This design was run with a modified .lib file in place of the original IHP SG13G2 PDK's. Gate delays, capacitances and power were changed (see the excerpt below), so these are not the results of the original IHP SG13G2. The PDK's .lef, .gds and wire RC files are unchanged.

### src/rtl/cm_link_ctrl.sv
// Half-duplex 4-phase req/ack byte controller for the shared cm bus.
// Optional handshake timeout is built when CM_LINK_TIMEOUT_EN is defined.
module cm_link_ctrl #(
   parameter int unsigned SETUP_CYC   = 2,
   parameter int unsigned TIMEOUT_CYC = 1024
) (
   input  logic       clk,
   input  logic       rst_n,
   input  logic [7:0] tx_data,
   input  logic       tx_valid,
   output logic       tx_ready,
   output logic [7:0] rx_data,
   output logic       rx_valid,
   output logic [7:0] bus_data_out,
   output logic       bus_drive_en,
   input  logic [7:0] bus_data_in,
   input  logic       mcu_req,
   output logic       fpga_ack,
   output logic       fpga_req,
   input  logic       mcu_ack,
   output logic       busy,
   output logic       timeout_err
);

   localparam int unsigned DW  = 8;
   localparam int unsigned SCW = 4;
   localparam logic [SCW-1:0] SETUP_LAST = SCW'(SETUP_CYC - 1);

   if (SETUP_CYC < 1 || SETUP_CYC > 15 || TIMEOUT_CYC < 2 || TIMEOUT_CYC > 65535) begin : g_param_check
      $error("cm_link_ctrl: SETUP_CYC or TIMEOUT_CYC out of range");
   end

   typedef enum logic [2:0] {
      IDLE     = 3'd0,
      RX_ACK   = 3'd1,
      TX_SETUP = 3'd2,
      TX_REQ   = 3'd3,
      TX_REL   = 3'd4
   } state_t;

   state_t         state, state_nxt;
   logic           req_meta, req_s, ack_meta, ack_s;
   logic [SCW-1:0] setup_cnt, setup_cnt_nxt;
   logic           tx_ready_nxt, rx_valid_nxt, drive_nxt, fpga_ack_nxt, fpga_req_nxt, busy_nxt;
   logic [DW-1:0]  rx_data_nxt, bus_data_out_nxt;

   // Two-flop synchronisers for the asynchronous MCU handshake lines
   always_ff @(posedge clk or negedge rst_n) begin
      if (!rst_n) begin
         req_meta <= 1'b0;
         req_s    <= 1'b0;
         ack_meta <= 1'b0;
         ack_s    <= 1'b0;
      end else begin
         req_meta <= mcu_req;
         req_s    <= req_meta;
         ack_meta <= mcu_ack;
         ack_s    <= ack_meta;
      end
   end

`ifdef CM_LINK_TIMEOUT_EN
   localparam int unsigned TCW = 16;
   localparam logic [TCW-1:0] WAIT_LAST = TCW'(TIMEOUT_CYC - 1);
   logic [TCW-1:0] wait_cnt, wait_cnt_nxt;
   logic           timeout_nxt;
`endif

   // Next-state and next-output logic
   always_comb begin
      state_nxt        = state;
      setup_cnt_nxt    = setup_cnt;
      rx_data_nxt      = rx_data;
      rx_valid_nxt     = 1'b0;
      bus_data_out_nxt = bus_data_out;
      drive_nxt        = bus_drive_en;
      fpga_ack_nxt     = fpga_ack;
      fpga_req_nxt     = fpga_req;
`ifdef CM_LINK_TIMEOUT_EN
      timeout_nxt      = 1'b0;
      wait_cnt_nxt     = TCW'(0);
`endif
      case (state)
         IDLE: begin
            if (req_s) begin
               rx_data_nxt  = bus_data_in;
               rx_valid_nxt = 1'b1;
               fpga_ack_nxt = 1'b1;
               state_nxt    = RX_ACK;
            end else if (tx_valid) begin
               bus_data_out_nxt = tx_data;
               drive_nxt        = 1'b1;
               setup_cnt_nxt    = SCW'(0);
               state_nxt        = TX_SETUP;
            end
         end
         RX_ACK: begin
            if (!req_s) begin
               fpga_ack_nxt = 1'b0;
               state_nxt    = IDLE;
            end
         end
         TX_SETUP: begin
            if (setup_cnt == SETUP_LAST) begin
               fpga_req_nxt = 1'b1;
               state_nxt    = TX_REQ;
            end else begin
               setup_cnt_nxt = setup_cnt + SCW'(1);
            end
         end
         TX_REQ: begin
            if (ack_s) begin
               fpga_req_nxt = 1'b0;
               drive_nxt    = 1'b0;
               state_nxt    = TX_REL;
            end
         end
         TX_REL: begin
            if (!ack_s) state_nxt = IDLE;
         end
         default: state_nxt = IDLE;
      endcase
`ifdef CM_LINK_TIMEOUT_EN
      // Abort a stalled wait state; a normal transition in the same cycle wins
      if ((state == RX_ACK || state == TX_REQ || state == TX_REL) && state_nxt == state) begin
         if (wait_cnt == WAIT_LAST) begin
            timeout_nxt  = 1'b1;
            fpga_req_nxt = 1'b0;
            fpga_ack_nxt = 1'b0;
            drive_nxt    = 1'b0;
            state_nxt    = IDLE;
         end else begin
            wait_cnt_nxt = wait_cnt + TCW'(1);
         end
      end
`endif
      // req_meta is next cycle's req_s, so tx_ready tracks !req_s exactly
      tx_ready_nxt = (state_nxt == IDLE) && !req_meta;
      busy_nxt     = (state_nxt != IDLE);
   end

   always_ff @(posedge clk or negedge rst_n) begin
      if (!rst_n) begin
         state        <= IDLE;
         setup_cnt    <= SCW'(0);
         tx_ready     <= 1'b0;
         rx_data      <= DW'(0);
         rx_valid     <= 1'b0;
         bus_data_out <= DW'(0);
         bus_drive_en <= 1'b0;
         fpga_ack     <= 1'b0;
         fpga_req     <= 1'b0;
         busy         <= 1'b0;
      end else begin
         state        <= state_nxt;
         setup_cnt    <= setup_cnt_nxt;
         tx_ready     <= tx_ready_nxt;
         rx_data      <= rx_data_nxt;
         rx_valid     <= rx_valid_nxt;
         bus_data_out <= bus_data_out_nxt;
         bus_drive_en <= drive_nxt;
         fpga_ack     <= fpga_ack_nxt;
         fpga_req     <= fpga_req_nxt;
         busy         <= busy_nxt;
      end
   end

`ifdef CM_LINK_TIMEOUT_EN
   always_ff @(posedge clk or negedge rst_n) begin
      if (!rst_n) begin
         wait_cnt    <= TCW'(0);
         timeout_err <= 1'b0;
      end else begin
         wait_cnt    <= wait_cnt_nxt;
         timeout_err <= timeout_nxt;
      end
   end
`else
   assign timeout_err = 1'b0;
`endif

endmodule
### config.mk
export PLATFORM = ihp-sg13g2
export DESIGN_NAME = cm_link_ctrl
export DESIGN_NICKNAME = d
export VERILOG_FILES = /design/src/rtl/cm_link_ctrl.sv
export SDC_FILE = /design/constraint.sdc
export NUM_CORES = 1
export LEC_CHECK = 0
export BUFFER_PORTS_ARGS = -buffer_cell sg13g2_buf_2
export CAP_MARGIN = 20
export CORE_MARGIN = 20
export CORE_UTILIZATION = 55
export DETAILED_ROUTE_END_ITERATION = 7
export HOLD_SLACK_MARGIN = 0.03
export LIB_FILES = /design/modified/sg13g2_stdcell_typ_1p20V_25C.lib
export PLACE_DENSITY = 0.86
export RECOVER_POWER = 25
export SYNTH_ARGS = -nofsm -noshare
export SYNTH_HDL_FRONTEND = slang
export SYNTH_SLANG_ARGS = --single-unit
### constraint.sdc
create_clock -name clk -period 1.25 [get_ports clk]
set_input_delay 0 -clock clk [delete_from_list [all_inputs] [get_ports clk]]
set_output_delay 0 -clock clk [all_outputs]
set_load 0.01 [all_outputs]
### ihp-sg13g2_excerpts/config.mk
# From ihp-sg13g2/config.mk (excerpt)
# A value set with ?= is a default, which the design's own settings replace.
export DONT_USE_CELLS += \
sg13g2_lgcp_1 \
sg13g2_sighold \
sg13g2_slgcp_1 \
sg13g2_dfrbp_2
export IO_PLACER_V ?= Metal2
export IO_PLACER_H ?= Metal3
export MIN_ROUTING_LAYER    ?= Metal2
export MAX_ROUTING_LAYER    ?= Metal5
### ihp-sg13g2_excerpts/tech.lef
# From ihp-sg13g2/lef/sg13g2_tech.lef (excerpt)
LAYER Metal2
  TYPE ROUTING ;
  DIRECTION VERTICAL ;
  PITCH 0.48 ;
  WIDTH 0.20 ;
END Metal2
LAYER Metal3
  TYPE ROUTING ;
  DIRECTION HORIZONTAL ;
  PITCH 0.42 ;
  WIDTH 0.20 ;
END Metal3
LAYER Metal4
  TYPE ROUTING ;
  DIRECTION VERTICAL ;
  PITCH 0.48 ;
  WIDTH 0.20 ;
END Metal4
LAYER Metal5
  TYPE ROUTING ;
  DIRECTION HORIZONTAL ;
  PITCH 0.42 ;
  WIDTH 0.20 ;
END Metal5
# From ihp-sg13g2/lef/sg13g2_stdcell.lef (excerpt)
SITE CoreSite
  CLASS CORE ;
  SIZE 0.48 BY 3.78 ;
END CoreSite
### ihp-sg13g2_excerpts/setRC.tcl
# From ihp-sg13g2/setRC.tcl (excerpt)
# Resistance in kohm and capacitance in pF, per um of wire. Final timing uses extracted values instead.
set_layer_rc -layer Metal2 -resistance 2.53519E-03 -capacitance 1.69121E-04
set_layer_rc -layer Metal3 -resistance 1.54329E-03 -capacitance 1.82832E-04
set_layer_rc -layer Metal4 -resistance 6.31424E-04 -capacitance 1.66454E-04
set_layer_rc -layer Metal5 -resistance 6.84051E-04 -capacitance 8.57431E-05
set_wire_rc -signal -resistance 2.07259E-03 -capacitance 1.73072E-04
set_wire_rc -clock -resistance 2.48603E-03 -capacitance 1.44812E-04
### ihp-sg13g2_excerpts/modified/cells.lib
/* modified .lib (not the original values) */
/* An excerpt, not the whole library; the values are the modified ones that the flow read. Cells:
   for some kinds of gate, the type with the most total area after synthesis (run 1). It also covers
   part of the worst setup path after synthesis (run 1). Some of that path's arcs have their delay
   table, with only the index points near the path's slews and loads. Of an arc's conditions, only
   those that set its delay on the path are kept. Further tables are examples, with their first few
   index points only. Other cells, attributes and tables are omitted. */
/* /design/modified/sg13g2_stdcell_typ_1p20V_25C.lib (modified) */
library (sg13g2_stdcell_typ_1p20V_25C) {
  delay_model : table_lookup;
  capacitive_load_unit (1,pf);
  leakage_power_unit : "1pW";
  time_unit : "1ns";
  voltage_unit : "1V";
  nom_voltage : 1.2;
  power_lut_template (POWER_7x7ds1) {
    variable_1 : input_transition_time;
    variable_2 : total_output_net_capacitance;
  }
  lu_table_template (TIMING_DELAY_7x7ds1) {
    variable_1 : input_net_transition;
    variable_2 : total_output_net_capacitance;
  }
  power_lut_template (passive_POWER_7x1ds1) {
    variable_1 : input_transition_time;
  }
  cell (sg13g2_a21oi_1) {
    area : 9.072;
    cell_leakage_power : 85.8578;
    pin (Y) {
      direction : "output";
      function : "!((A1*A2)+B1)";
      timing () {
        related_pin : "A1";
        timing_sense : negative_unate;
        timing_type : combinational;
        cell_rise (TIMING_DELAY_7x7ds1) {
          index_1 ("0.0186, 0.0966");
          index_2 ("0.001, 0.0234");
          values ( \
            "0.0286152, 0.109009", \
            "0.0443152, 0.128809" \
          );
        }
      }
      internal_power () {
        related_pin : "B1";
        rise_power (POWER_7x7ds1) {
          index_1 ("0.0186, 0.0966, 0.174");
          index_2 ("0.001, 0.0234, 0.039");
          values ( \
            "0.00213864, 0.00256534, 0.00252598", \
            "0.00208195, 0.00232801, 0.00237381", \
            "0.00222881, 0.00225501, 0.00231175" \
          );
        }
      }
    }
    pin (A1) {
      direction : "input";
      capacitance : 0.00250155;
    }
    pin (A2) {
      direction : "input";
      capacitance : 0.00253108;
    }
    pin (B1) {
      direction : "input";
      capacitance : 0.00238898;
    }
  }
  cell (sg13g2_and2_1) {
    area : 9.072;
    cell_leakage_power : 163.756;
    pin (X) {
      direction : "output";
      function : "(A*B)";
      timing () {
        related_pin : "A";
        timing_sense : positive_unate;
        timing_type : combinational;
        cell_rise (TIMING_DELAY_7x7ds1) {
          index_1 ("0.0186, 0.0966, 0.174");
          index_2 ("0.001, 0.0234, 0.039");
          values ( \
            "0.0702754, 0.143187, 0.189512", \
            "0.104396, 0.17834, 0.224584", \
            "0.126788, 0.201607, 0.248091" \
          );
        }
      }
    }
    pin (A) {
      direction : "input";
      capacitance : 0.00172894;
    }
    pin (B) {
      direction : "input";
      capacitance : 0.00172456;
    }
  }
  cell (sg13g2_buf_8) {
    area : 23.5872;
    cell_leakage_power : 1073.67;
    pin (X) {
      direction : "output";
      function : "A";
      timing () {
        related_pin : "A";
        timing_sense : positive_unate;
        timing_type : combinational;
        cell_fall (TIMING_DELAY_7x7ds1) {
          index_1 ("0.0186, 0.0966");
          index_2 ("0.001, 0.1872");
          values ( \
            "0.0573671, 0.117011", \
            "0.0911802, 0.151925" \
          );
        }
      }
    }
    pin (A) {
      direction : "input";
      capacitance : 0.00728091;
    }
  }
  cell (sg13g2_dfrbpq_1) {
    area : 48.9888;
    cell_leakage_power : 474.78;
    pin (Q) {
      direction : "output";
      function : "IQ";
      timing () {
        related_pin : "CLK";
        timing_sense : non_unate;
        timing_type : rising_edge;
        cell_fall (TIMING_DELAY_7x7ds1) {
          index_1 ("0.0186, 0.0966, 0.174");
          index_2 ("0.001, 0.0234");
          values ( \
            "0.143485, 0.19448", \
            "0.178461, 0.229573", \
            "0.201975, 0.25306" \
          );
        }
      }
    }
    pin (CLK) {
      direction : "input";
      capacitance : 0.00254811;
      internal_power () {
        rise_power (passive_POWER_7x1ds1) {
          index_1 ("0.0186, 0.0966");
          values ( \
            "0.0113782, 0.0109803" \
          );
        }
      }
    }
    pin (D) {
      direction : "input";
      capacitance : 0.00130605;
    }
    pin (RESET_B) {
      direction : "input";
      capacitance : 0.00467973;
    }
    ff (IQ,IQN) {
      clear : "RESET_B'";
      clocked_on : "CLK";
      next_state : "D";
    }
  }
  cell (sg13g2_inv_1) {
    area : 5.4432;
    cell_leakage_power : 88.8345;
    pin (Y) {
      direction : "output";
      function : "!(A)";
      timing () {
        related_pin : "A";
        timing_sense : negative_unate;
        timing_type : combinational;
        cell_rise (TIMING_DELAY_7x7ds1) {
          index_1 ("0.0186, 0.0966");
          index_2 ("0.001, 0.0234");
          values ( \
            "0.0199478, 0.08235", \
            "0.0386384, 0.123558" \
          );
        }
      }
    }
    pin (A) {
      direction : "input";
      capacitance : 0.00189252;
    }
  }
  cell (sg13g2_mux2_1) {
    area : 18.144;
    cell_leakage_power : 369.509;
    pin (X) {
      direction : "output";
      function : "(!S*A0)+(S*A1)";
      timing () {
        related_pin : "S";
        timing_sense : negative_unate;
        timing_type : combinational;
        when : "(A0 * !A1)";
        cell_rise (TIMING_DELAY_7x7ds1) {
          index_1 ("0.0186, 0.0966, 0.174");
          index_2 ("0.001, 0.0234, 0.039");
          values ( \
            "0.0704928, 0.11273, 0.139377", \
            "0.0908064, 0.133107, 0.159763", \
            "0.10344, 0.145725, 0.172332" \
          );
        }
      }
      internal_power () {
        related_pin : "S";
        rise_power (POWER_7x7ds1) {
          index_1 ("0.0186, 0.0966, 0.174");
          index_2 ("0.001, 0.0234, 0.039");
          values ( \
            "0.00571837, 0.00595814, 0.00597547", \
            "0.00566082, 0.00588844, 0.00592523", \
            "0.00564116, 0.00582418, 0.00586299" \
          );
        }
      }
    }
    pin (A0) {
      direction : "input";
      capacitance : 0.00239127;
    }
    pin (A1) {
      direction : "input";
      capacitance : 0.00248076;
    }
    pin (S) {
      direction : "input";
      capacitance : 0.00434327;
    }
  }
  cell (sg13g2_nand2_2) {
    area : 10.8864;
    pin (Y) {
      direction : "output";
      function : "!(A*B)";
      timing () {
        related_pin : "A";
        timing_sense : negative_unate;
        timing_type : combinational;
        cell_fall (TIMING_DELAY_7x7ds1) {
          index_1 ("0.0966, 0.174");
          index_2 ("0.001, 0.0468");
          values ( \
            "0.0369848, 0.129113", \
            "0.0459491, 0.156441" \
          );
        }
      }
    }
    pin (A) {
      direction : "input";
      capacitance : 0.00441738;
    }
    pin (B) {
      direction : "input";
      capacitance : 0.00451337;
    }
  }
  cell (sg13g2_nand2b_1) {
    area : 9.072;
    cell_leakage_power : 137.621;
    pin (Y) {
      direction : "output";
      function : "!(!A_N*B)";
    }
    pin (A_N) {
      direction : "input";
      capacitance : 0.00177132;
    }
    pin (B) {
      direction : "input";
      capacitance : 0.00239004;
    }
  }
  cell (sg13g2_nor2_1) {
    area : 7.2576;
    cell_leakage_power : 79.6066;
    pin (Y) {
      direction : "output";
      function : "!(A+B)";
    }
    pin (A) {
      direction : "input";
      capacitance : 0.00197644;
    }
    pin (B) {
      direction : "input";
      capacitance : 0.00189739;
    }
  }
  cell (sg13g2_nor3_2) {
    area : 16.3296;
    pin (Y) {
      direction : "output";
      function : "!(A+B+C)";
      timing () {
        related_pin : "B";
        timing_sense : negative_unate;
        timing_type : combinational;
        cell_rise (TIMING_DELAY_7x7ds1) {
          index_1 ("0.0186, 0.0966");
          index_2 ("0.001, 0.0468, 0.078");
          values ( \
            "0.0634036, 0.264007, 0.398512", \
            "0.0874587, 0.292518, 0.427554" \
          );
        }
      }
    }
    pin (A) {
      direction : "input";
      capacitance : 0.0037438;
    }
    pin (B) {
      direction : "input";
      capacitance : 0.00373867;
    }
    pin (C) {
      direction : "input";
      capacitance : 0.0036217;
    }
  }
  cell (sg13g2_o21ai_1) {
    area : 9.072;
    cell_leakage_power : 138.038;
    pin (Y) {
      direction : "output";
      function : "!((A1+A2)*B1)";
      timing () {
        related_pin : "A1";
        timing_sense : negative_unate;
        timing_type : combinational;
        cell_rise (TIMING_DELAY_7x7ds1) {
          index_1 ("0.0186, 0.0966");
          index_2 ("0.001, 0.0234, 0.039");
          values ( \
            "0.0668415, 0.223627, 0.330984", \
            "0.0953483, 0.256032, 0.363672" \
          );
        }
      }
    }
    pin (A1) {
      direction : "input";
      capacitance : 0.00323669;
    }
    pin (A2) {
      direction : "input";
      capacitance : 0.00320698;
    }
    pin (B1) {
      direction : "input";
      capacitance : 0.00308124;
    }
  }
  cell (sg13g2_or2_1) {
    area : 9.072;
    cell_leakage_power : 180.385;
    pin (X) {
      direction : "output";
      function : "(A+B)";
      timing () {
        related_pin : "A";
        timing_sense : positive_unate;
        timing_type : combinational;
        cell_rise (TIMING_DELAY_7x7ds1) {
          index_1 ("0.0186, 0.0966");
          index_2 ("0.001, 0.0234, 0.039");
          values ( \
            "0.0332564, 0.0721812, 0.0978067", \
            "0.0551829, 0.0944165, 0.120073" \
          );
        }
      }
    }
    pin (A) {
      direction : "input";
      capacitance : 0.00199969;
    }
    pin (B) {
      direction : "input";
      capacitance : 0.00186067;
    }
  }
  cell (sg13g2_tielo) {
    area : 7.2576;
    cell_leakage_power : 78.0948;
    pin (L_LO) {
      direction : "output";
      function : "0";
    }
  }
  cell (sg13g2_xnor2_1) {
    area : 14.5152;
    cell_leakage_power : 305.784;
    pin (Y) {
      direction : "output";
      function : "!(A^B)";
      timing () {
        related_pin : "A";
        timing_sense : non_unate;
        timing_type : combinational;
        cell_rise (TIMING_DELAY_7x7ds1) {
          index_1 ("0.0186, 0.0966");
          index_2 ("0.001, 0.0234");
          values ( \
            "0.042429, 0.145404", \
            "0.0639115, 0.170495" \
          );
        }
      }
    }
    pin (A) {
      direction : "input";
      capacitance : 0.00466609;
    }
    pin (B) {
      direction : "input";
      capacitance : 0.0042233;
    }
  }
}
The following results are with the modified .lib, not the original.
* Yosys cells after proc, flatten, opt, wreduce, memory -nomap -nowiden
Cells that the tools add are included.
W data, S select, Z words.
** Operators by class
- Add/subtract/negate cells :: 1
- Equality and inequality tests :: 12
- Multiplexer cells :: 22
- Bitwise gates (word level) :: 1
- Reductions and logical operators :: 15
** Operators with widths (number)
- $mux W3 :: 6
- $pmux W3 S5 :: 1
- $ne A2 B2 Y1 const B :: 7
- $mux W4 :: 3
- $reduce_and A3 Y1 :: 3
- $mux W1 :: 8
- $pmux W4 S2 :: 1
- $reduce_and A4 Y1 :: 2
- $reduce_bool A2 Y1 :: 4
- $eq A3 B2 Y1 const B :: 2
- $logic_not A3 Y1 :: 2
- $pmux W1 S2 :: 3
- $add A4 B1 Y4 const B :: 1
- $eq A4 B1 Y1 const B :: 1
- $eq A3 B1 Y1 const B :: 1
- $eq A3 B3 Y1 const B :: 1
- $reduce_bool A3 Y1 :: 1
- $reduce_and A2 Y1 :: 1
- $logic_and A1 B1 Y1 :: 1
- $logic_not A1 Y1 :: 1
- $not A1 Y1 :: 1
** Word-level totals
- Flip-flop bits (word level) :: 33
- Input bits :: 21

* Logic depth before layout (Yosys ltp)
Gate-level depths: netlist (run 1).
- Depth in word-level cells :: 5
- Gate-level depth with buffers :: 5
- Mapped depth without buffers :: 3

* Worst setup path after synthesis (run 1)
OpenSTA, ideal clock, no wires.
- Path type :: flip-flop to flip-flop
- Start point :: register state[2]
- End point :: register bus_data_out[0]
- Library setup time :: 107 ps
- Arrival :: 557 ps
- Path slack :: 587 ps
- Cell stages (with the launch flop) :: 6
- Buffers on the path :: 2
- Period minus slack after synthesis :: 663 ps
- Cell sequence :: dfrbpq_1 > buf_8 > nor3_2 > nand2_2 > buf_8 > mux2_1
** Between the ends
- Word-level cells in the longest chain between the ends :: 2
** Ends and longest elaborated chain
- start: declaration :: RTL line 41 : state_t state, state_nxt;
- start signal: assignment :: RTL line 155 : state <= state_nxt;
- $logic_not A3 Y1 :: RTL line 83 : case (state)
- $reduce_and A3 Y1 (no line)
- end signal: assignment :: RTL line 160 : bus_data_out <= bus_data_out_nxt;
- end: declaration :: RTL line 14 : output logic [7:0] bus_data_out,
No other way between the ends.
A chain may end at the register's enable or synchronous reset.

* Worst setup path in the final report (run 1)
- Start point :: register state[1]
- End point :: register bus_data_out[2]
Same word-level chain as after synthesis.

* Use of the excerpt's cells after synthesis (run 1)
** Instances and area
- dfrbpq_1 :: number 33, area 1616.6 µm²
- mux2_1 :: number 18, area 326.6 µm²
- a21oi_1 :: number 6, area 54.4 µm²
- nor2_1 :: number 7, area 50.8 µm²
- buf_8 :: number 2, area 47.2 µm²
- nand2b_1 :: number 5, area 45.4 µm²
- inv_1 :: number 8, area 43.5 µm²
- xnor2_1 :: number 2, area 29.0 µm²
- and2_1 :: number 2, area 18.1 µm²
- o21ai_1 :: number 2, area 18.1 µm²
- nor3_2 :: number 1, area 16.3 µm²
- nand2_2 :: number 1, area 10.9 µm²
- or2_1 :: number 1, area 9.1 µm²
- tielo :: number 1, area 7.3 µm²
- other types (12) :: number 24, area 257.6 µm²
- total :: number 113, area 2551.0 µm²

* Worst setup path after synthesis (run 1), arc by arc
OpenSTA, ideal clock, no wires.
** Start of the path
- Path type :: flip-flop to flip-flop
- Clock arrival at the launching flip-flop :: 0.0000 ns
** Arc by arc
- dfrbpq_1 :: arc CLK->Q, transitions rise->fall, input slew 0.0000 ns, fanout 1, load 0.0072 pF, arc delay 0.1492 ns, output arrival 0.1492 ns
- buf_8 :: arc A->X, transitions fall->fall, input slew 0.0299 ns, fanout 10, load 0.0215 pF, arc delay 0.0688 ns, output arrival 0.2180 ns
- nor3_2 :: arc B->Y, transitions fall->rise, input slew 0.0219 ns, fanout 6, load 0.0161 pF, arc delay 0.1307 ns, output arrival 0.3487 ns
- nand2_2 :: arc A->Y, transitions rise->fall, input slew 0.1346 ns, fanout 1, load 0.0072 pF, arc delay 0.0550 ns, output arrival 0.4037 ns
- buf_8 :: arc A->X, transitions fall->fall, input slew 0.0406 ns, fanout 10, load 0.0400 pF, arc delay 0.0794 ns, output arrival 0.4832 ns
- mux2_1 :: arc S->X, transitions fall->rise, input slew 0.0283 ns, fanout 1, load 0.0013 pF, arc delay 0.0736 ns, output arrival 0.5567 ns
** At the end point
- Arrival :: 0.5567 ns
- Required time :: 1.1435 ns
- Path slack :: 0.5868 ns

The following results are with the modified .lib, not the original.
==> run summary, run 1 <==
RSZ-0062 raised after global routing - false
wire per inst - 26.3 µm
Reg clk slew, reported paths - 0.05 ns
Area after DPL - 2920 µm²
fillers - 160
first-pass GRT wire length - 7880 µm
Final Slew Violations - 0
Residual DRC - 0
Fin Hold WS - 0.188 ns
Overflow after GRT - 0
Setup Buffers After CTS - 0
critical path class - register to register
worst IR drop on VDD - 5.46 mV
Slew HR - 0.919
initial core utilization - 0.587
Hold Vio Cnt, Final - 0
Core Region - 4350 µm²
Vert. Die Dim - 108 µm
Setup WS pre-CTS - 0.347 ns
syn_area_per_cell - 22.6 µm²
Clock H-tree levels - 3
# placed instances - 159
TritonCTS clock tree - done
initial antenna violation count - 0
Cells after Synth - 113
Top Layer Used - Metal4
Final WS setup - 0.309 ns
Clock Latency Late Sink - 0.20 ns
commonest non-fill, non-tap cell in the layout - buf_2
part of the Yosys area used for sequential elements - 0.634
Antenna Cells - 0
PwrDens - 1050 nW/µm²
nets - 211
CTS root buffer - buf_2
minimum clock period - 0.941 ns
IO Pins - 44
DR WL Metal4 - 196 µm
Routed Antenna Nets - 0
Hold Crit Class - register to register
1st-iter DRT viols - 116
drt pass-1 iters - 4
leakage - 119 nW
Tapcells - 0
final cell count without fillers - 195
outcome - completed
Metal3 Wirelength - 2030 µm
total power - 3.54 mW
fraction of final layout cells sized beyond drive strength 1 - 0.231
crit path capture type - register
Crit Path Max Fanout - 8
total die area - 11700 µm²
largest net degree at the start of global routing - 9
Num CTS Buffers - 9
CP startpoint kind - register
clk buf depth - 2
clock sinks - 33
# setup viols final - 0
GRT Total Usage - 0.0632
Final period util - 0.753
fmax - 1060 MHz
CTS resizes - 0
Post-DP HPWL - 3580 µm
Critical Path RT - 1.35 ns
Metal2 wire length - 2910 µm
final wirelength - 5130 µm
Arr. time, crit path - 1.04 ns
Final Cell Area - 3360 µm²
clock skew - 0.00663 ns
Placer Congestion - 0.559
synthesized flop and latch total - 33
Slew @ Worst Pin - 0.202 ns
post-synth cell types - 26
fin util - 0.773
syn_nets - 134
Mapped Area - 2550 µm²
total of max-cap violations - 0
yosys warns - 1
Post-Route Setup TNS - 0 ns
Vias/cell - 5.70
number of port buffers - 42
Die X - 108 µm
max-fanout violation count - 0
FP Rows - 17
via count - 1112
Area Overhead vs Synth - 31.8%
CTS Hold Bufs - 20
most frequent cells in the layout - buf_2, dfrbpq_1, buf_1, dlygate4sd3_1, mux2_1
vias in the first global route - 1156
==> critical path, stage by stage, from the launching register on <==
cell	delay, ns
dfrbpq_1	0.18
buf_1	0.10
nor3_2	0.20
nand2_2	0.07
buf_1	0.17
mux2_1	0.11
==> cell type report <==
type	instances	area, µm²	share of cell area
Sequential cell	33	1620	0.481
Multi-Input combinational cell	66	806	0.240
Timing Repair Buffer	71	744	0.221
Clock buffer	16	145	0.0432
Inverter	8	43.5	0.0130
Tie cell	1	7.26	0.00216
==> flip-flops by register name, indices dropped and copies added (netlist names) <==
signal and count:
ack_meta 1, ack_s 1, bus_data_out 8, bus_drive_en 1, busy 1, fpga_ack 1, fpga_req 1, req_meta 1
req_s 1, rx_data 8, rx_valid 1, setup_cnt 4, state 3, tx_ready 1
==> final timing paths <==
kind / start / end / slack [ns] / cells past startpoint
max in group asynchronous: rst_n / rx_data[7] / 0.61 / 3
min in group asynchronous: rst_n / tx_ready / 0.38 / 2
worst min register to register: ack_meta / ack_s / 0.19 / 0
worst max-delay path: state[1] / bus_data_out[2] / 0.31 / 5
worst min-delay path: ack_meta / ack_s / 0.19 / 0
worst max register to register: state[1] / bus_data_out[2] / 0.31 / 5
==> cell families after synthesis <==
logic type	after synthesis	share of synthesized area
AND/OR/NAND/NOR	30	0.107
AO/OA/AOI/OAI	16	0.0690
multiplexers	18	0.128
flip-flops	33	0.634
XOR/XNOR	2	0.0114
buffers and inverters	13	0.0477
other	1	0.00285
==> cell usage after synthesis <==
cell type	count	area share
buf_1	1	0.0028
xnor2_1	2	0.011
nor2_1	7	0.020
and2_1	2	0.0071
dfrbpq_1	33	0.63
nor3_2	1	0.0064
mux2_1	18	0.13
nand2_1	1	0.0028
buf_8	2	0.018
a21o_1	3	0.015
nand3_1	4	0.014
nor3_1	2	0.0071
nor2b_1	4	0.014
tielo	1	0.0028
o21ai_1	2	0.0071
buf_2	1	0.0036
nand2b_1	5	0.018
nor2b_2	1	0.0050
a221oi_1	3	0.017
inv_1	8	0.017
a21oi_1	6	0.021
or2_1	1	0.0036
buf_4	1	0.0057
nand2_2	1	0.0043
a22oi_1	2	0.0085
nand3b_1	1	0.0050
==> power by group <==
part | internal [mW] | switching (mW)
combinational | 0.421 | 0.456
sequential | 2.06 | 0.140
clock | 0.230 | 0.233
total | 2.71 | 0.829
==> metal layers <==
layer,GRT usage,vias to the layer above
Metal2,0.172,507
Metal4,0,0
Metal1,-,566
Metal5,0,-
Metal3,0.0912,39
No activity file was read; power rests on OpenSTA's default activity.
==> run 2: changes to the inputs <==
--- a/config.mk
+++ b/config.mk
@@ -8,11 +8,11 @@
 export BUFFER_PORTS_ARGS = -buffer_cell sg13g2_buf_2
 export CAP_MARGIN = 20
 export CORE_MARGIN = 20
-export CORE_UTILIZATION = 55
+export CORE_UTILIZATION = 51
 export DETAILED_ROUTE_END_ITERATION = 7
 export HOLD_SLACK_MARGIN = 0.03
 export LIB_FILES = /design/modified/sg13g2_stdcell_typ_1p20V_25C.lib
-export PLACE_DENSITY = 0.86
+export PLACE_DENSITY = 0.8
 export RECOVER_POWER = 25
 export SYNTH_ARGS = -nofsm -noshare
 export SYNTH_HDL_FRONTEND = slang
==> constraint.sdc (replaced) <==
create_clock -name clk -period 0.9 [get_ports clk]
set_input_delay 0 -clock clk [delete_from_list [all_inputs] [get_ports clk]]
set_output_delay 0 -clock clk [all_outputs]
set_load 0.01 [all_outputs]
The following results are with the modified .lib, not the original.
==> run 2 against run 1 <==
Compared with the run above: critical endpoint is now rx_data[5]; highest routed layer unchanged; register-to-register slack got worse by 0.20 ns; sequential cell count did not move; sequential share of layout area fell by 1.0 points; largest power group unchanged.
==> run summary, run 2 (synthesis gave the netlist of run 1 again) <==
outcome - completed
1st-iter DRT viols - 69 (-41%)
nets - 214 (+1.4%)
clock skew - 0.00130 ns (-0.00532 ns)
Final period util - 0.884 (+0.131)
FP Rows - 18 (+1)
CP startpoint kind - register
Metal2 wire length - 2530 µm (-13%)
drt pass-1 iters - 4 (unchanged)
Vert. Die Dim - 111 µm (+2.4%)
leakage - 151 nW (+27%)
Fin Hold WS - 0.183 ns (-0.00467 ns)
crit path capture type - register
via count - 1088 (-2.2%)
minimum clock period - 0.796 ns (-0.146 ns)
Metal3 Wirelength - 2100 µm (+3.7%)
Reg power frac - 0.607 (-0.014)
fraction of final layout cells sized beyond drive strength 1 - 0.237 (+0.00660)
Die X - 111 µm (+2.4%)
clk buf depth - 2 (unchanged)
Routed Antenna Nets - 0 (unchanged)
Clock H-tree levels - 3 (unchanged)
Slowest-stage cell, CP - dfrbpq_1
clock sinks - 33 (unchanged)
cells along the critical path - nor2_1, nand3_1, buf_1, mux2_1
IO Pins - 44 (unchanged)
total power - 5.05 mW (+43%)
TritonCTS clock tree - done
Critical Path RT - 0.98 ns (-0.37 ns)
Slew @ Worst Pin - 0.196 ns (-0.00664 ns)
Final WS setup - 0.104 ns (-0.204 ns)
final wirelength - 4760 µm (-7.3%)
Slew HR - 0.922 (+0.00265)
wire per inst - 24.0 µm (-8.7%)
NetSw - 1.10 mW (+33%)
worst IR drop on VDD - 13.5 mV (+150%)
Tapcells - 0 (unchanged)
Max stage delay on crit path - 0.20 ns (about the same)
Reg clk slew, reported paths - 0.03 ns (-0.02 ns)
Post-Route Setup TNS - 0 ns (unchanged)
Comb pwr share - 0.237 (-0.011)
initial core utilization - 0.531 (-0.0552)
Hold Vio Cnt, Final - 0 (unchanged)
GRT Total Usage - 0.0571 (-0.00612)
largest net degree at the start of global routing - 9 (unchanged)
Arr. time, crit path - 0.88 ns (-0.16 ns)
# placed instances - 162 (+1.9%)
Antenna Cells - 0 (unchanged)
Clock Latency Late Sink - 0.19 ns (about the same)
Crit Path Max Fanout - 6 (-2)
Overflow after GRT - 0 (unchanged)
initial antenna violation count - 0 (unchanged)
Int Power - 3.94 mW (+46%)
max-fanout violation count - 0 (unchanged)
critical path class - register to register
final cell count without fillers - 198 (+1.5%)
Buf/Inv on CP - 1 (-1)
Post-DP HPWL - 3610 µm (+0.78%)
most frequent cells in the layout - buf_2, dfrbpq_1, buf_1, dlygate4sd3_1, mux2_1
Final Slew Violations - 0 (unchanged)
commonest non-fill, non-tap cell in the layout - buf_2
fmax - 1260 MHz (+18%)
RSZ-0062 raised after global routing - false
first-pass GRT wire length - 7440 µm (-5.7%)
fillers - 198 (+24%)
# setup viols final - 0 (unchanged)
PwrDens - 1470 nW/µm² (+40%)
Core Region - 4800 µm² (+10%)
switching share of power - 0.219 (-0.0154)
Num CTS Buffers - 9 (unchanged)
number of port buffers - 42 (unchanged)
DR WL Metal4 - 125 µm (-36%)
Setup WS pre-CTS - 0.108 ns (-0.239 ns)
Placer Congestion - 0.515 (-7.8%)
Hold Crit Class - register to register
vias in the first global route - 1124 (-2.8%)
Vias/cell - 5.49 (-3.6%)
largest registers - bus_data_out (8), rx_data (8), setup_cnt (4)
Residual DRC - 0 (unchanged)
CTS root buffer - buf_4
Area Overhead vs Synth - 34.7%
CP top delay family - simple AND/OR/NAND/NOR gates
total die area - 12300 µm² (+4.9%)
total of max-cap violations - 0 (unchanged)
Setup Buffers After CTS - 0 (unchanged)
Clock Power Share - 0.156 (+0.025)
-- run 2: cell types whose count changed in the layout (fill, tap and decap cells not counted) --
cell and delta:
buf_1 +1, buf_2 -7, buf_4 +9
-- run 2: routing by layer --
layer   vias up  part of all wire  global-route usage
Metal1      580                 -                   -
Metal2      476              0.53               0.154
Metal3       32              0.44              0.0839
Metal4        0             0.026                   0
Metal5        -                 0                   0
-- run 2: path summary, 6_finish.rpt --
kind                       cells past startpoint  slack, ns  startpoint            to
setup / recovery                               4       0.10    state[2]    rx_data[5]
hold / removal                                 0       0.18    ack_meta         ack_s
setup reg to reg                               4       0.10    state[2]    rx_data[5]
hold reg to reg                                0       0.18    ack_meta         ack_s
max in group asynchronous                      3       0.25       rst_n  bus_drive_en
min in group asynchronous                      2       0.40       rst_n          busy
-- run 2: layout make-up --
| class | instances | area (µm²) | share of cell area |
|---|---|---|---|
| clock buffers | 16 | 194 | 0.0565 |
| repair buffers | 74 | 769 | 0.224 |
| tie cells | 1 | 7.26 | 0.00211 |
| multi-input cells | 66 | 806 | 0.234 |
| inverters | 8 | 43.5 | 0.0127 |
| flip-flops and latches | 33 | 1620 | 0.470 |
-- run 2: what timing repair did --
item / in CTS / in global routing
hold buffers: 20 / 0
endpoints found under the setup margin: 0 / 0
gates resized for setup: 0 / 0
endpoints found under the hold margin: 22 / 0
-- run 2: power by group through the flow --
| stage | registers (mW) | clock network, mW | logic, mW |
|---|---|---|---|
| floorplan | 3.14 | 0 | 0.617 |
| global placement | 3.06 | 0 | 1.17 |
| detailed placement | 3.09 | 0 | 1.21 |
| CTS | 3.07 | 0.812 | 1.27 |
| global route | 3.12 | 0.873 | 1.34 |
| finish | 3.06 | 0.789 | 1.20 |
-- run 2: stage by stage --
step | area (µm²) | util
final | 3440 | 0.716
after global routing | 3440 | 0.716
after CTS | 3460 | 0.721
after detailed placement | 2940 | 0.613
after global placement | 2940 | 0.613
after floorplan | 2550 | -
==> run 3: changes to the inputs <==
--- a/config.mk
+++ b/config.mk
@@ -12,7 +12,7 @@
 export DETAILED_ROUTE_END_ITERATION = 7
 export HOLD_SLACK_MARGIN = 0.03
 export LIB_FILES = /design/modified/sg13g2_stdcell_typ_1p20V_25C.lib
-export PLACE_DENSITY = 0.8
+export PLACE_DENSITY = 0.82
 export RECOVER_POWER = 25
 export SYNTH_ARGS = -nofsm -noshare
 export SYNTH_HDL_FRONTEND = slang
==> constraint.sdc (replaced) <==
create_clock -name clk -period 0.8 [get_ports clk]
set_input_delay 0 -clock clk [delete_from_list [all_inputs] [get_ports clk]]
set_output_delay 0 -clock clk [all_outputs]
set_load 0.01 [all_outputs]
The following results are with the modified .lib, not the original.
==> run 3 against run 2 <==
Compared with the run above: routed wire length about the same; core utilization unchanged; sequential cell count unchanged.
==> run summary, run 3 (synthesis gave the netlist of run 1 again) <==
Crit Path Max Fanout - 6 (unchanged)
worst IR drop on VDD - 8.73 mV (-35%)
TritonCTS clock tree - done
Reg clk slew, reported paths - 0.04 ns (about the same)
Final Slew Violations - 0 (unchanged)
nets - 214 (unchanged)
first-pass GRT wire length - 7650 µm (+2.8%)
IO Pins - 44 (unchanged)
Setup WS pre-CTS - 0.0507 ns (-0.0575 ns)
RSZ-0062 raised after global routing - false
register area - 1620 µm² (unchanged)
drt pass-1 iters - 4 (unchanged)
PwrDens - 1660 nW/µm² (+13%)
# setup viols final - 0 (unchanged)
Metal2 Resource Use GR - 0.149 (-0.00435)
clock sinks - 33 (unchanged)
total die area - 12300 µm² (unchanged)
1st-iter DRT viols - 74 (+7.2%)
Vert. Die Dim - 111 µm (unchanged)
multi-input logic area - 806 µm² (unchanged)
Comb pwr share - 0.238 (about the same)
Core Region - 4800 µm² (unchanged)
vias in the first global route - 1175 (+4.5%)
critical path class - input pin to register
Die X - 111 µm (unchanged)
Int Power - 4.44 mW (+13%)
fraction of final layout cells sized beyond drive strength 1 - 0.237 (unchanged)
Final WS setup - 0.0609 ns (-0.0435 ns)
crit path capture type - register
Final Cell Area - 3440 µm² (unchanged)
Area Overhead vs Synth - 34.7% (unchanged)
CTS root buffer - buf_4
Final period util - 0.924
Vias/cell - 5.46 (-0.55%)
initial antenna violation count - 0 (unchanged)
Setup Buffers After CTS - 0 (unchanged)
wire per inst - 24.0 µm (about the same)
Area after DPL - 2940 µm² (about the same)
Clock Power Share - 0.159 (+0.003)
number of port buffers - 42 (unchanged)
total of max-cap violations - 0 (unchanged)
minimum clock period - 0.739 ns
Clock H-tree levels - 3 (unchanged)
fmax - 1350 MHz
busiest grt layer - Metal2
clk buf depth - 2 (unchanged)
initial core utilization - 0.531 (unchanged)
Antenna Cells - 0 (unchanged)
Metal3 usage - 0.0900 (+0.00616)
largest registers - bus_data_out (8), rx_data (8), setup_cnt (4)
NetSw - 1.28 mW (+16%)
Slew @ Worst Pin - 0.189 ns (-0.00683 ns)
largest net degree at the start of global routing - 9 (unchanged)
Post-Route Setup TNS - 0 ns (unchanged)
Post-DP HPWL - 3580 µm (-0.92%)
Arr. time, crit path - 0.82 ns (-0.06 ns)
Hold Vio Cnt, Final - 0 (unchanged)
Num CTS Buffers - 9 (unchanged)
Critical Path RT - 0.88 ns (-0.10 ns)
outcome - completed
clock skew - 0.00374 ns (+0.00244 ns)
Slew HR - 0.925 (+0.00272)
fillers - 211 (+6.6%)
most frequent cells in the layout - buf_2, dfrbpq_1, buf_1, dlygate4sd3_1, mux2_1
CP startpoint kind - input pin
commonest non-fill, non-tap cell in the layout - buf_2
FP Rows - 18 (unchanged)
Tapcells - 0 (unchanged)
Reg power frac - 0.603 (-0.004)
fin util - 0.716 (unchanged)
final wirelength - 4760 µm (about the same)
Residual DRC - 0 (unchanged)
via count - 1082 (-0.55%)
GRT Total Usage - 0.0579 (+0.000845)
Metal4 Track Usage GR - 0 (unchanged)
Overflow after GRT - 0 (unchanged)
leakage - 147 nW (-2.2%)
Clock Latency Late Sink - 0.19 ns (about the same)
switching share of power - 0.223 (+0.00461)
Routed Antenna Nets - 0 (unchanged)
Placer Congestion - 0.539 (+4.5%)
max-fanout violation count - 0 (unchanged)
Hold Crit Class - register to register
==> run 3: cell counts in the layout (fill, tap and decap cells not counted) <==
No cell type changed its count.
==> run 3: path summary, 6_finish.rpt <==
path,endpoint,cells after the start,slack (ns),startpoint
max,bus_data_out[3],6,0.06,tx_valid
max reg2reg,rx_data[3],4,0.09,state[1]
min reg2reg,ack_s,0,0.18,ack_meta
min,ack_s,0,0.18,ack_meta
max in group asynchronous,bus_data_out[3],3,0.16,rst_n
min in group asynchronous,rx_valid,2,0.39,rst_n
==> run 3: timing repair <==
item | CTS | global route
hold buffers | 20 | 0
setup endpoints to repair | 0 | 2
resized for setup | 0 | 1
endpoints found under the hold margin | 23 | 0
==> run 3: critical path, cell delays in order <==
cell and delay, ns:
dlygate4sd3_1 0.31, buf_2 0.07, nor2b_2 0.15, nand2_2 0.09, buf_2 0.11, mux2_1 0.08
==> run 3: through the flow <==
step | power (mW) | instances | hold slack [ns]
finish | 5.71 | 198 | 0.177
global route | 6.01 | 198 | 0.183
CTS | 5.83 | 198 | 0.180
detailed placement | 4.85 | 162 | 0.0851
global placement | 4.77 | 162 | 0.0828
floorplan | 4.23 | 113 | 0.0300
==> run 3: routing by layer <==
layer | vias up | wire length [µm]
Metal1 | 581 | -
Metal2 | 471 | 2570
Metal3 | 30 | 2100
Metal4 | 0 | 94
Metal5 | - | 0
==> run 3: power groups by stage <==
| stage | Combinational [mW] | Clock, mW | Sequential (mW) |
|---|---|---|---|
| CTS | 1.44 | 0.934 | 3.46 |
| floorplan | 0.694 | 0 | 3.53 |
| global route | 1.50 | 1.01 | 3.50 |
| finish | 1.36 | 0.909 | 3.45 |
| detailed placement | 1.37 | 0 | 3.47 |
| global placement | 1.32 | 0 | 3.45 |
==> run 3: cell type report <==
class | count | share of cell area
sequential | 33 | 0.470
timing repair buffer | 74 | 0.224
multi-input combinational | 66 | 0.234
tie | 1 | 0.00211
inverter | 8 | 0.0127
clock buffer | 16 | 0.0565
